--- src/rtl/peripheral_mpram_req_ctrl.sv ---
// MPRAM request controller: valid/ready requests to RAM strobes,
// in-order responses through a credit-guarded FIFO.
module peripheral_mpram_req_ctrl #(
  parameter int ADDR_MSB  = 7,
  parameter int MEM_SIZE  = 256,
  parameter int RSP_DEPTH = 4
) (
  input  logic                ram_clk,
  input  logic                ram_rst,
  input  logic                req_valid,
  output logic                req_ready,
  input  logic                req_we,
  input  logic [1:0]          req_be,
  input  logic [ADDR_MSB-1:0] req_addr,
  input  logic [15:0]         req_wdata,
  output logic                rsp_valid,
  input  logic                rsp_ready,
  output logic [15:0]         rsp_rdata,
  output logic                rsp_err,
  output logic [ADDR_MSB-1:0] ram_addr,
  output logic [15:0]         ram_din,
  input  logic [15:0]         ram_dout,
  output logic                ram_cen,
  output logic [1:0]          ram_wen
);

  localparam int PW = $clog2(RSP_DEPTH);
  localparam int CW = PW + 1;
  localparam int unsigned WORDS = MEM_SIZE / 2;

  typedef struct packed {
    logic valid;
    logic we;
    logic err;
  } inflight_t;

  typedef struct packed {
    logic [15:0] rdata;
    logic        err;
  } rsp_t;

  logic          accept;
  logic          pop;
  logic          push;
  logic          err;
  logic [CW-1:0] used_q;
  logic [CW-1:0] cnt_q;
  logic [PW-1:0] wr_ptr_q;
  logic [PW-1:0] rd_ptr_q;
  inflight_t     fl_q;
  rsp_t          push_ent;
  rsp_t          head;
  rsp_t          fifo_q [RSP_DEPTH];

  assign req_ready = !ram_rst && (used_q < CW'(RSP_DEPTH));
  assign accept    = req_valid && req_ready;
  assign err       = 32'(req_addr) >= WORDS;

  always_comb begin
    ram_cen  = 1'b1;
    ram_wen  = 2'b11;
    ram_addr = '0;
    ram_din  = '0;
    if (accept) begin
      ram_addr = req_addr;
      ram_din  = req_wdata;
      if (!err) begin
        ram_cen = !(!req_we || (req_be != 2'b00));
        if (req_we) ram_wen = ~req_be;
      end
    end
  end

  // read data is only meaningful one cycle after a non-error read
  always_comb begin
    push           = fl_q.valid;
    push_ent.err   = fl_q.err;
    push_ent.rdata = '0;
    if (!fl_q.we && !fl_q.err) push_ent.rdata = ram_dout;
  end

  assign rsp_valid = !ram_rst && (cnt_q != '0);
  assign pop       = rsp_valid && rsp_ready;
  assign head      = fifo_q[rd_ptr_q];
  assign rsp_rdata = rsp_valid ? head.rdata : 16'h0000;
  assign rsp_err   = rsp_valid && head.err;

  always_ff @(posedge ram_clk) begin
    if (ram_rst) begin
      used_q <= '0;
    end else begin
      unique case ({accept, pop})
        2'b10:   used_q <= used_q + 1'b1;
        2'b01:   used_q <= used_q - 1'b1;
        default: used_q <= used_q;
      endcase
    end
  end

  always_ff @(posedge ram_clk) begin
    if (ram_rst) begin
      fl_q     <= '0;
      wr_ptr_q <= '0;
      rd_ptr_q <= '0;
      cnt_q    <= '0;
    end else begin
      fl_q.valid <= accept;
      fl_q.we    <= req_we;
      fl_q.err   <= err;
      if (push) wr_ptr_q <= wr_ptr_q + 1'b1;
      if (pop)  rd_ptr_q <= rd_ptr_q + 1'b1;
      unique case ({push, pop})
        2'b10:   cnt_q <= cnt_q + 1'b1;
        2'b01:   cnt_q <= cnt_q - 1'b1;
        default: cnt_q <= cnt_q;
      endcase
    end
  end

  always_ff @(posedge ram_clk) begin
    if (push) fifo_q[wr_ptr_q] <= push_ent;
  end

  // credits cover every entry, so a full FIFO can never see a lone push
  a_no_overflow: assert property (
    @(posedge ram_clk) disable iff (ram_rst)
    !(push && (cnt_q == CW'(RSP_DEPTH)) && !pop)
  );

  a_used_range: assert property (
    @(posedge ram_clk) disable iff (ram_rst)
    used_q <= CW'(RSP_DEPTH)
  );

endmodule

--- config.mk ---
export PLATFORM = ihp-sg13g2
export DESIGN_NAME = peripheral_mpram_req_ctrl
export DESIGN_NICKNAME = d
export VERILOG_FILES = /design/src/rtl/peripheral_mpram_req_ctrl.sv
export SDC_FILE = /design/constraint.sdc
export NUM_CORES = 1
export LEC_CHECK = 0
export BUFFER_PORTS_ARGS = -buffer_cell sg13g2_buf_1
export CAP_MARGIN = 20
export CORE_ASPECT_RATIO = 0.8
export CORE_MARGIN = 22
export CORE_UTILIZATION = 55
export DETAILED_ROUTE_END_ITERATION = 10
export PLACE_DENSITY = 0.78
export SLEW_MARGIN = 10
export SYNTH_ARGS = -nofsm -noshare
export SYNTH_HDL_FRONTEND = slang
export SYNTH_SLANG_ARGS = --single-unit
--- constraint.sdc ---
create_clock -name ram_clk -period 1.15 [get_ports ram_clk]
set_input_delay 0.23 -clock ram_clk [delete_from_list [all_inputs] [get_ports ram_clk]]
set_output_delay 0.23 -clock ram_clk [all_outputs]
set_load 0.01 [all_outputs]
--- ihp-sg13g2_excerpts/config.mk ---
# Some lines of ihp-sg13g2/config.mk
# The design's config.mk overrides what is set with ?=.
export DONT_USE_CELLS += \
sg13g2_lgcp_1 \
sg13g2_sighold \
sg13g2_slgcp_1 \
sg13g2_dfrbp_2
export MIN_ROUTING_LAYER    ?= Metal2
export MAX_ROUTING_LAYER    ?= Metal5
--- ihp-sg13g2_excerpts/tech.lef ---
# Some lines of ihp-sg13g2/lef/sg13g2_tech.lef
LAYER Metal2
  TYPE ROUTING ;
  DIRECTION VERTICAL ;
  PITCH 0.48 ;
  WIDTH 0.20 ;
END Metal2
LAYER Metal3
  TYPE ROUTING ;
  DIRECTION HORIZONTAL ;
  PITCH 0.42 ;
  WIDTH 0.20 ;
END Metal3
LAYER Metal4
  TYPE ROUTING ;
  DIRECTION VERTICAL ;
  PITCH 0.48 ;
  WIDTH 0.20 ;
END Metal4
LAYER Metal5
  TYPE ROUTING ;
  DIRECTION HORIZONTAL ;
  PITCH 0.42 ;
  WIDTH 0.20 ;
END Metal5
# Some lines of ihp-sg13g2/lef/sg13g2_stdcell.lef
SITE CoreSite
  CLASS CORE ;
  SIZE 0.48 BY 3.78 ;
END CoreSite
--- ihp-sg13g2_excerpts/setRC.tcl ---
# Some lines of ihp-sg13g2/setRC.tcl
# kohm/um and pF/um, for estimates until the routed wires are extracted.
set_layer_rc -layer Metal2 -resistance 2.53519E-03 -capacitance 1.69121E-04
set_layer_rc -layer Metal3 -resistance 1.54329E-03 -capacitance 1.82832E-04
set_layer_rc -layer Metal4 -resistance 6.31424E-04 -capacitance 1.66454E-04
set_layer_rc -layer Metal5 -resistance 6.84051E-04 -capacitance 8.57431E-05
set_wire_rc -signal -resistance 2.07259E-03 -capacitance 1.73072E-04
set_wire_rc -clock -resistance 2.48603E-03 -capacitance 1.44812E-04
--- ihp-sg13g2_excerpts/cells.lib ---
/* Excerpt of the cell library that the flow read, with its values unchanged. Cells: for some kinds
   of gate, the type with the most instances after synthesis. It also covers part of the worst setup
   path after layout. Delay tables are given for some arcs of that path. Everything else is left
   out. */
/* ihp-sg13g2/lib/sg13g2_stdcell_typ_1p20V_25C.lib */
library (sg13g2_stdcell_typ_1p20V_25C) {
  delay_model : table_lookup;
  capacitive_load_unit (1,pf);
  leakage_power_unit : "1pW";
  time_unit : "1ns";
  voltage_unit : "1V";
  input_threshold_pct_fall : 50;
  input_threshold_pct_rise : 50;
  nom_temperature : 25;
  nom_voltage : 1.2;
  output_threshold_pct_fall : 50;
  output_threshold_pct_rise : 50;
  slew_lower_threshold_pct_fall : 20;
  slew_lower_threshold_pct_rise : 20;
  slew_upper_threshold_pct_fall : 80;
  slew_upper_threshold_pct_rise : 80;
  operating_conditions (sg13g2_stdcell_typ_1p20V_25C) {
    process : 1;
    temperature : 25;
    voltage : 1.2;
  }
  lu_table_template (TIMING_DELAY_7x7ds1) {
    variable_1 : input_net_transition;
    variable_2 : total_output_net_capacitance;
  }
  cell (sg13g2_and2_1) {
    area : 9.072;
    cell_leakage_power : 137.61;
    pin (X) {
      direction : "output";
      function : "(A*B)";
    }
    pin (A) {
      direction : "input";
      capacitance : 0.00254256;
      rise_capacitance : 0.00254437;
      fall_capacitance : 0.00254074;
    }
    pin (B) {
      direction : "input";
      capacitance : 0.00253612;
      rise_capacitance : 0.0025895;
      fall_capacitance : 0.00248274;
    }
  }
  cell (sg13g2_buf_2) {
    area : 9.072;
    pin (X) {
      direction : "output";
      function : "A";
      timing () {
        related_pin : "A";
        timing_sense : positive_unate;
        timing_type : combinational;
        cell_fall (TIMING_DELAY_7x7ds1) {
          index_1 ("0.0186, 0.0966, 0.174, 0.3294, 0.6408, 1.263, 2.5074");
          index_2 ("0.001, 0.0468, 0.078, 0.1296, 0.216, 0.36, 0.6");
          values ( \
            "0.0610477, 0.122568, 0.157706, 0.215185, 0.311077, 0.470558, 0.736255", \
            "0.0973287, 0.160149, 0.195372, 0.252816, 0.348678, 0.508213, 0.773823", \
            "0.121182, 0.185907, 0.221283, 0.278717, 0.374545, 0.533945, 0.799671", \
            "0.154834, 0.224317, 0.259635, 0.317004, 0.4127, 0.572011, 0.837483", \
            "0.200369, 0.278554, 0.314848, 0.371552, 0.466412, 0.625818, 0.890958", \
            "0.25536, 0.348347, 0.386094, 0.442896, 0.537948, 0.696205, 0.961124", \
            "0.323575, 0.436744, 0.478766, 0.539276, 0.635419, 0.794093, 1.05872" \
          );
        }
      }
    }
    pin (A) {
      direction : "input";
      capacitance : 0.00261926;
      rise_capacitance : 0.002663;
      fall_capacitance : 0.00257552;
    }
  }
  cell (sg13g2_dfrbpq_1) {
    area : 48.9888;
    cell_leakage_power : 510.516;
    pin (Q) {
      direction : "output";
      function : "IQ";
    }
    pin (CLK) {
      direction : "input";
      capacitance : 0.00276968;
      rise_capacitance : 0.00296935;
      fall_capacitance : 0.00253673;
    }
    pin (D) {
      direction : "input";
      capacitance : 0.00141962;
      rise_capacitance : 0.00140953;
      fall_capacitance : 0.00142972;
    }
    pin (RESET_B) {
      direction : "input";
      capacitance : 0.00508666;
      rise_capacitance : 0.00509659;
      fall_capacitance : 0.00507838;
    }
    ff (IQ,IQN) {
      clear : "RESET_B'";
      clocked_on : "CLK";
      next_state : "D";
    }
  }
  cell (sg13g2_dfrbpq_2) {
    area : 50.8032;
    pin (Q) {
      direction : "output";
      function : "IQ";
      timing () {
        related_pin : "CLK";
        timing_sense : non_unate;
        timing_type : rising_edge;
        cell_fall (TIMING_DELAY_7x7ds1) {
          index_1 ("0.0186, 0.0966, 0.174, 0.3294, 0.6408, 1.263, 2.5074");
          index_2 ("0.001, 0.0468, 0.078, 0.1296, 0.216, 0.36, 0.6");
          values ( \
            "0.166796, 0.229169, 0.264228, 0.321604, 0.417295, 0.576601, 0.841756", \
            "0.204373, 0.266674, 0.301771, 0.359087, 0.454836, 0.614001, 0.879566", \
            "0.229688, 0.291984, 0.327085, 0.384473, 0.480137, 0.639458, 0.904642", \
            "0.266348, 0.328652, 0.363775, 0.42114, 0.516847, 0.676008, 0.941281", \
            "0.317347, 0.379652, 0.414753, 0.472102, 0.567793, 0.727, 0.992259", \
            "0.386113, 0.448498, 0.483598, 0.540978, 0.636648, 0.795895, 1.06114", \
            "0.47277, 0.535037, 0.570129, 0.627507, 0.723248, 0.882508, 1.14765" \
          );
        }
      }
    }
    pin (CLK) {
      direction : "input";
      capacitance : 0.00277906;
      rise_capacitance : 0.00297907;
      fall_capacitance : 0.00254571;
    }
    pin (D) {
      direction : "input";
      capacitance : 0.00142328;
      rise_capacitance : 0.00141333;
      fall_capacitance : 0.00143324;
    }
    pin (RESET_B) {
      direction : "input";
      capacitance : 0.00513072;
      rise_capacitance : 0.00514108;
      fall_capacitance : 0.00512209;
    }
    ff (IQ,IQN) {
      clear : "RESET_B'";
      clocked_on : "CLK";
      next_state : "D";
    }
  }
  cell (sg13g2_nand2_1) {
    area : 7.2576;
    cell_leakage_power : 81.2456;
    pin (Y) {
      direction : "output";
      function : "!(A*B)";
    }
    pin (A) {
      direction : "input";
      capacitance : 0.00288593;
      rise_capacitance : 0.00292764;
      fall_capacitance : 0.00284422;
    }
    pin (B) {
      direction : "input";
      capacitance : 0.00297812;
      rise_capacitance : 0.00309603;
      fall_capacitance : 0.0028602;
    }
  }
  cell (sg13g2_o21ai_1) {
    area : 9.072;
    cell_leakage_power : 126.64;
    pin (Y) {
      direction : "output";
      function : "!((A1+A2)*B1)";
    }
    pin (A1) {
      direction : "input";
      capacitance : 0.00337155;
      rise_capacitance : 0.00346418;
      fall_capacitance : 0.00327892;
    }
    pin (A2) {
      direction : "input";
      capacitance : 0.0033406;
      rise_capacitance : 0.00352754;
      fall_capacitance : 0.00315366;
    }
    pin (B1) {
      direction : "input";
      capacitance : 0.00320963;
      rise_capacitance : 0.00329962;
      fall_capacitance : 0.00311964;
    }
  }
  cell (sg13g2_or3_2) {
    area : 14.5152;
    pin (X) {
      direction : "output";
      function : "(A+B+C)";
      timing () {
        related_pin : "A";
        timing_sense : positive_unate;
        timing_type : combinational;
        cell_fall (TIMING_DELAY_7x7ds1) {
          index_1 ("0.0186, 0.0966, 0.174, 0.3294, 0.6408, 1.263, 2.5074");
          index_2 ("0.001, 0.0468, 0.078, 0.1296, 0.216, 0.36, 0.6");
          values ( \
            "0.167108, 0.257825, 0.298744, 0.360392, 0.458509, 0.61879, 0.885058", \
            "0.194383, 0.285691, 0.326609, 0.388146, 0.486433, 0.646721, 0.913006", \
            "0.214708, 0.30635, 0.347315, 0.409111, 0.50716, 0.66766, 0.933847", \
            "0.246853, 0.341083, 0.382763, 0.444765, 0.543171, 0.703945, 0.970135", \
            "0.293799, 0.39359, 0.436431, 0.499979, 0.59889, 0.759846, 1.02628", \
            "0.355296, 0.466998, 0.511612, 0.577817, 0.676934, 0.837591, 1.10472", \
            "0.433351, 0.563854, 0.615027, 0.684058, 0.786925, 0.950371, 1.21711" \
          );
        }
      }
    }
    pin (A) {
      direction : "input";
      capacitance : 0.00258569;
      rise_capacitance : 0.00259398;
      fall_capacitance : 0.00257739;
    }
    pin (B) {
      direction : "input";
      capacitance : 0.00252154;
      rise_capacitance : 0.00255633;
      fall_capacitance : 0.00248675;
    }
    pin (C) {
      direction : "input";
      capacitance : 0.00239671;
      rise_capacitance : 0.002495;
      fall_capacitance : 0.00229842;
    }
  }
}
Word-level counts from Yosys, hierarchy flattened. Memory sizes are Yosys's and may differ from the RTL's. A register that Yosys moved wholly into a read port is not among the register bits. Cells that the tools add are included.

Add/sub/neg operators: 6. $lt $le $gt $ge: 1. Equality and inequality tests: 4. Mux-type cells: 13. Bitwise gates (word level): 1. Reduce and logical (&&, ||, !) cells: 16.

Operator list (number): $mux W16 (3); $pmux W3 S2 (2); $mux W2 (4); $mux W7 (1); $add A3 B1 Y3 const B (2); $logic_and A1 B1 Y1 (6); $reduce_bool A2 Y1 (3); $sub A3 B1 Y3 const B (2); $logic_not A1 Y1 (5); $add A2 B1 Y2 const B (2); $eq A2 B1 Y1 const B (2); $eq A2 B2 Y1 const B (2); $lt A3 B3 Y1 const B (1); $mux W1 (3); $reduce_bool A3 Y1 (1); $not A2 Y2 (1); $logic_or A1 B1 Y1 (1).

Register bits after elaboration: 13. RAM bits: 68. Input port bits: 46. Output and inout port bits: 45. Memories: 1.

Memories: fifo_q (words 4, bits a word 17, read ports 1, clocked after memory_dff 1, wr ports 1, RTL line 53) `rsp_t fifo_q [RSP_DEPTH];`.

Longest topological paths before layout.
Depth in word-level cells: 5. Gate-level depth with buffers: 7.

Worst setup path after synthesis. Ideal clock, no wire load.

Path kind: input-to-output. From: in ram_rst. To: out ram_wen[0]. Data arrival time: 0.744 ns. Required time: 0.920 ns. Setup slack: 0.176 ns. Stages: 5. Buffers on the path: 2. Path through: nor2_2 > and2_1 > buf_8 > buf_4 > nand3_1.

Word-level cells in the longest chain between the ends: 4.

Ends and longest elaborated chain: start: declaration (RTL line 9) `input logic ram_rst,`; $logic_not A1 Y1 (RTL line 55) `assign req_ready = !ram_rst && (used_q < CW'(RSP_DEPTH));`; $logic_and A1 B1 Y1 (RTL line 55); $logic_and A1 B1 Y1 (RTL line 56) `assign accept = req_valid && req_ready;`; $mux W2 (RTL line 64) `if (accept) begin`; end: declaration (RTL line 24) `output logic [1:0] ram_wen`.

No other way between the ends.

Final worst setup path.
From: reg cnt_q[2]. To: out rsp_rdata[14].

Word-level cells in the longest chain between the ends: 3.

Ends and longest elaborated chain: start: declaration (RTL line 47) `logic [CW-1:0] cnt_q;`; start signal: assignment (RTL line 113) `2'b10: cnt_q <= cnt_q + 1'b1;`; start signal: assignment (RTL line 114) `2'b01: cnt_q <= cnt_q - 1'b1;`; start signal: assignment (RTL line 115) `default: cnt_q <= cnt_q;`; $reduce_bool A3 Y1 (RTL line 82) `assign rsp_valid = !ram_rst && (cnt_q != '0);`; $logic_and A1 B1 Y1 (RTL line 82); $mux W16 (RTL line 85) `assign rsp_rdata = rsp_valid ? head.rdata : 16'h0000;`; end: declaration (RTL line 18) `output logic [15:0] rsp_rdata,`.

No other way between the ends.

Cells and area after synthesis, for the excerpt's cell types.
Instances and area: dfrbpq_1 (number 78, area 3821.1 µm²); nand2_1 (number 69, area 500.8 µm²); o21ai_1 (number 66, area 598.8 µm²); and2_1 (number 41, area 372.0 µm²); buf_2 (number 12, area 108.9 µm²); or3_2 (number 1, area 14.5 µm²); types not in the excerpt (26) (number 102, area 1536.8 µm²); all cells (number 369, area 6952.7 µm²).

Cell delays on the worst setup path of the routed design. Extracted parasitics: loads include the wires, and delays are computed at the effective capacitance, not at the whole load.

Path kind: reg-to-output. Launch clock arrival: 0.3292 ns.

Arc by arc: dfrbpq_2 (arc CLK -> Q, edge in and out rise -> fall, wire delay to the input 0.0000 ns, input slew 0.0324 ns, fanout 2, load 0.0097 pF, arc delay 0.1852 ns, output arrival 0.5144 ns); or3_2 (arc A -> X, edge in and out fall -> fall, wire delay to the input 0.0002 ns, input slew 0.0286 ns, fanout 2, load 0.0100 pF, arc delay 0.1885 ns, output arrival 0.7031 ns); nor2b_2 (arc B_N -> Y, edge in and out fall -> fall, wire delay to the input 0.0001 ns, input slew 0.0507 ns, fanout 3, load 0.0237 pF, arc delay 0.1149 ns, output arrival 0.8181 ns); buf_8 (arc A -> X, edge in and out fall -> fall, wire delay to the input 0.0003 ns, input slew 0.0528 ns, fanout 8, load 0.0473 pF, arc delay 0.0950 ns, output arrival 0.9134 ns); and2_1 (arc A -> X, edge in and out fall -> fall, wire delay to the input 0.0020 ns, input slew 0.0333 ns, fanout 1, load 0.0065 pF, arc delay 0.0764 ns, output arrival 0.9918 ns); buf_2 (arc A -> X, edge in and out fall -> fall, wire delay to the input 0.0001 ns, input slew 0.0307 ns, fanout 1, load 0.0143 pF, arc delay 0.0844 ns, output arrival 1.0763 ns).

Data arrival time: 1.0766 ns. Required time: 0.9200 ns. Setup slack: -0.1566 ns.

==> out/metrics.cfg <==
[status]
status = finished with violations
violations = fanout limit, setup timing

[die]
fp-row-count = 26
start_util_pct = 56.47
die_w_um = 169.7
die-height_um = 144.6
fp.dieArea_um2 = 24530
io_pins = 91
coreArea_um2 = 12310
num_tap_cells = 0

[timing]
finalWorstSetupSlack_ns = -0.1566
setup_tns_ns = -4.913
tightest_slew_ns = 0.1996
slew-limit-headroom_pct = 92.04
finalMaxSlewViolations = 0
fmax_mhz = 765.4
fin_skew_ns = 0.003771
period_share_pct = 113.6
post-route-min-period_ns = 1.307
hold_violations = 0
drv_fanout = 1
setup_viol = 43
grt_setup_unrepaired = yes

[setup_path]
path_depth = 5
critical_path_class = reg2out
path_buf_inv = 2
rr_worst_depth = 6
crit_slowest_cell = dfrbpq_2
startpoint_type = register
path_delay_family = simple AND/OR/NAND/NOR gates
path_max_fanout = 8
worst_ep_required_time_ns = 0.92
path_cells = or3_2 > nor2b_2 > buf_8 > and2_1 > buf_2
end_kind = output pin
cp_slowest_stage_delay_ns = 0.19
arrival_ns = 1.08

[clock_tree]
cts_tree = built
cts_buffer_depth = 2
cts_buffers = 17
cts-root-buf = buf_4
clk_pin_slew_ns = 0.03
cts_sinks = 78
htreeDepth = 4
ctsHoldBuffers = 0
insertion_delay_ns = 0.33

[logic_synthesis]
seq_area_frac_synth_pct = 54.96
synth-simple-area-share_pct = 19.13
synth_top_area_cell = dfrbpq_1
synthTopCellsByCount = 78 x dfrbpq_1, 69 x nand2_1, 66 x o21ai_1
avgSynthCellArea_um2 = 18.84
syn-instance-count = 369
yosysMostFrequentCell = dfrbpq_1
synth_compound_area_share_pct = 10.41
synth-seq-cells = 78
synth_xor_area_share_pct = 1.044
ys_warn_count = 1
synth_area_um2 = 6953
ys.flop_type = dfrbpq_1
muxShareOfSynthArea_pct = 9.290
synth.top_cell.area_share_pct = 54.96
synth_area_leaders = dfrbpq_1 55%, mux4_1 8.8%, o21ai_1 8.6%
synthDistinctLibCells = 32
synth_comb_area_leader = simple AND/OR/NAND/NOR gates

[final_layout]
area_growth_pct = 28.26
fin_area_um2 = 8918
fillers = 544
instances_no_fill = 579
final_layout_size_suffix_gt1_share_pct = 15.37
nets = 625
final_util_pct = 72.43
n_antenna_cell = 0

[global_route]
gr-usage-metal3_pct = 12.47
grt_usage_pct = 7.731
metal4_usage_pct = 0.4530
grt_max_degree = 17
overflow = 0
antenna_found_initial = 0
grt_pass1_wl_um = 21330
grt-busiest-layer = Metal2
metal2_usage_pct = 18.70
grt_pass1_vias = 3187

[drt]
ant_nets = 0
wl_um = 13790
drt_iter0_drc = 117
first_pass_iters = 5
vias_per_cell = 5.349
num_vias = 3097
drc = 0
wire_per_inst_um = 23.81

[placed_design]
dpl.hpwl_um = 10810
gp_congestion = 0.6553
dpl_cell_area_um2 = 8223
pre_cts_slack_ns = 0.02745
dp_cells = 552
io_buffers = 89

[power_and_ir_drop]
p_leak_nw = 279.1
clkPwrFrac_pct = 22.5
p_int_mw = 6.243
p_comb_share_pct = 13.9
vdd_drop_max_uv = 10370
sw_frac_of_total_pct = 18.98
p_per_area_nw_per_um2 = 864.1
pwr-share-seq_pct = 63.6
p_switching_mw = 1.462

[flow_run]
maxCapViolCount = 0

[worst_hold_path]
min_path_cells = 2
hold_path_class = in2reg

power by group through the flow:
stage	Clock, mW	Sequential [mW]	Combinational [mW]
floorplan	0	4.84	0.744
global placement	0	4.91	0.928
detailed placement	0	4.94	0.986
CTS	1.78	4.91	1.06
global route	1.87	4.96	1.21
finish	1.73	4.90	1.07
cell usage in the layout (no fill, tap or decap), types with 2 or more instances in the layout:
cell type	synthesis	routed
nor3_1	2	2
mux2_1	2	2
mux4_1	16	16
nand2b_1	18	18
tiehi	1	78
o21ai_1	66	66
nand3_1	5	5
nor2b_2	2	2
nor2_1	10	10
buf_8	4	26
buf_4	7	3
nand2_1	69	69
nor2b_1	4	4
xnor2_1	4	4
dfrbpq_2	0	4
buf_1	4	79
a21oi_1	8	8
inv_1	2	4
dfrbpq_1	78	74
and2_1	41	40
a221oi_1	2	2
buf_2	12	49
and3_1	2	2
cell type report:
cell class | count | area [um^2] | area share, %
inverters | 2 | 10.89 | 0.1221
repair buffers | 141 | 1328 | 14.89
clock buffers | 17 | 391.9 | 4.395
flip-flops and latches | 78 | 3828 | 42.93
tie cells | 79 | 573.4 | 6.429
clock inverters | 2 | 10.89 | 0.1221
multi-input cells | 260 | 2774 | 31.11
flip-flops by register name, summed over array words and instances, names as in the netlist, named ones only:
signal    flops
fifo_q       64
push          1
wr_ptr_q      2
rd_ptr_q      2
used_q        3
cnt_q         3
fl_q          1
final timing paths:
path,endpoint,slack [ns],startpoint
setup reg to reg,used_q[1],0.07,cnt_q[2]
hold / removal,fl_q[1],0.09,req_we
setup / recovery,rsp_rdata[14],-0.16,cnt_q[2]
hold reg to reg,fifo_q[0][7],0.28,fifo_q[0][7]
stage by stage:
| step | hold WS (ns) | total power, mW |
|---|---|---|
| global placement | 0.2706 | 5.834 |
| global route | 0.07192 | 8.045 |
| detailed placement | 0.2754 | 5.926 |
| CTS | 0.07608 | 7.740 |
| floorplan | 0.2622 | 5.582 |
| finish | 0.09425 | 7.705 |
routing by layer:
metal / wire (um) / up-vias
Metal1: - / 1666
Metal2: 7074 / 1341
Metal3: 6142 / 90
Metal4: 569 / 0
Metal5: 0 / -
worst reg2reg max path, delay by kind of cell, from the launching register on:
family | cells | stage delay (ns)
flip-flops | 1 | 0.19
AO/OA/AOI/OAI | 1 | 0.12
multiplexers | 1 | 0.18
AND/OR/NAND/NOR | 2 | 0.30
buffers and inverters | 2 | 0.18
logic make-up (layout without fill, tap and decap cells):
logic type      count (synthesis)  after routing
simple gates                  159            159
compound gates                 78             78
flops                          78             78
buf+inv                        29            162
mux                            18             18
xor+xnor                        5              5
other cells                     2             79
repair_timing:
item,4_1_cts,5_1_grt
pin swaps,28,5
hold endpoints to repair,0,0
setup endpoints to repair,43,44
resized for setup,62,3
setup buffers,6,3
(Power assumes the default switching activity.)
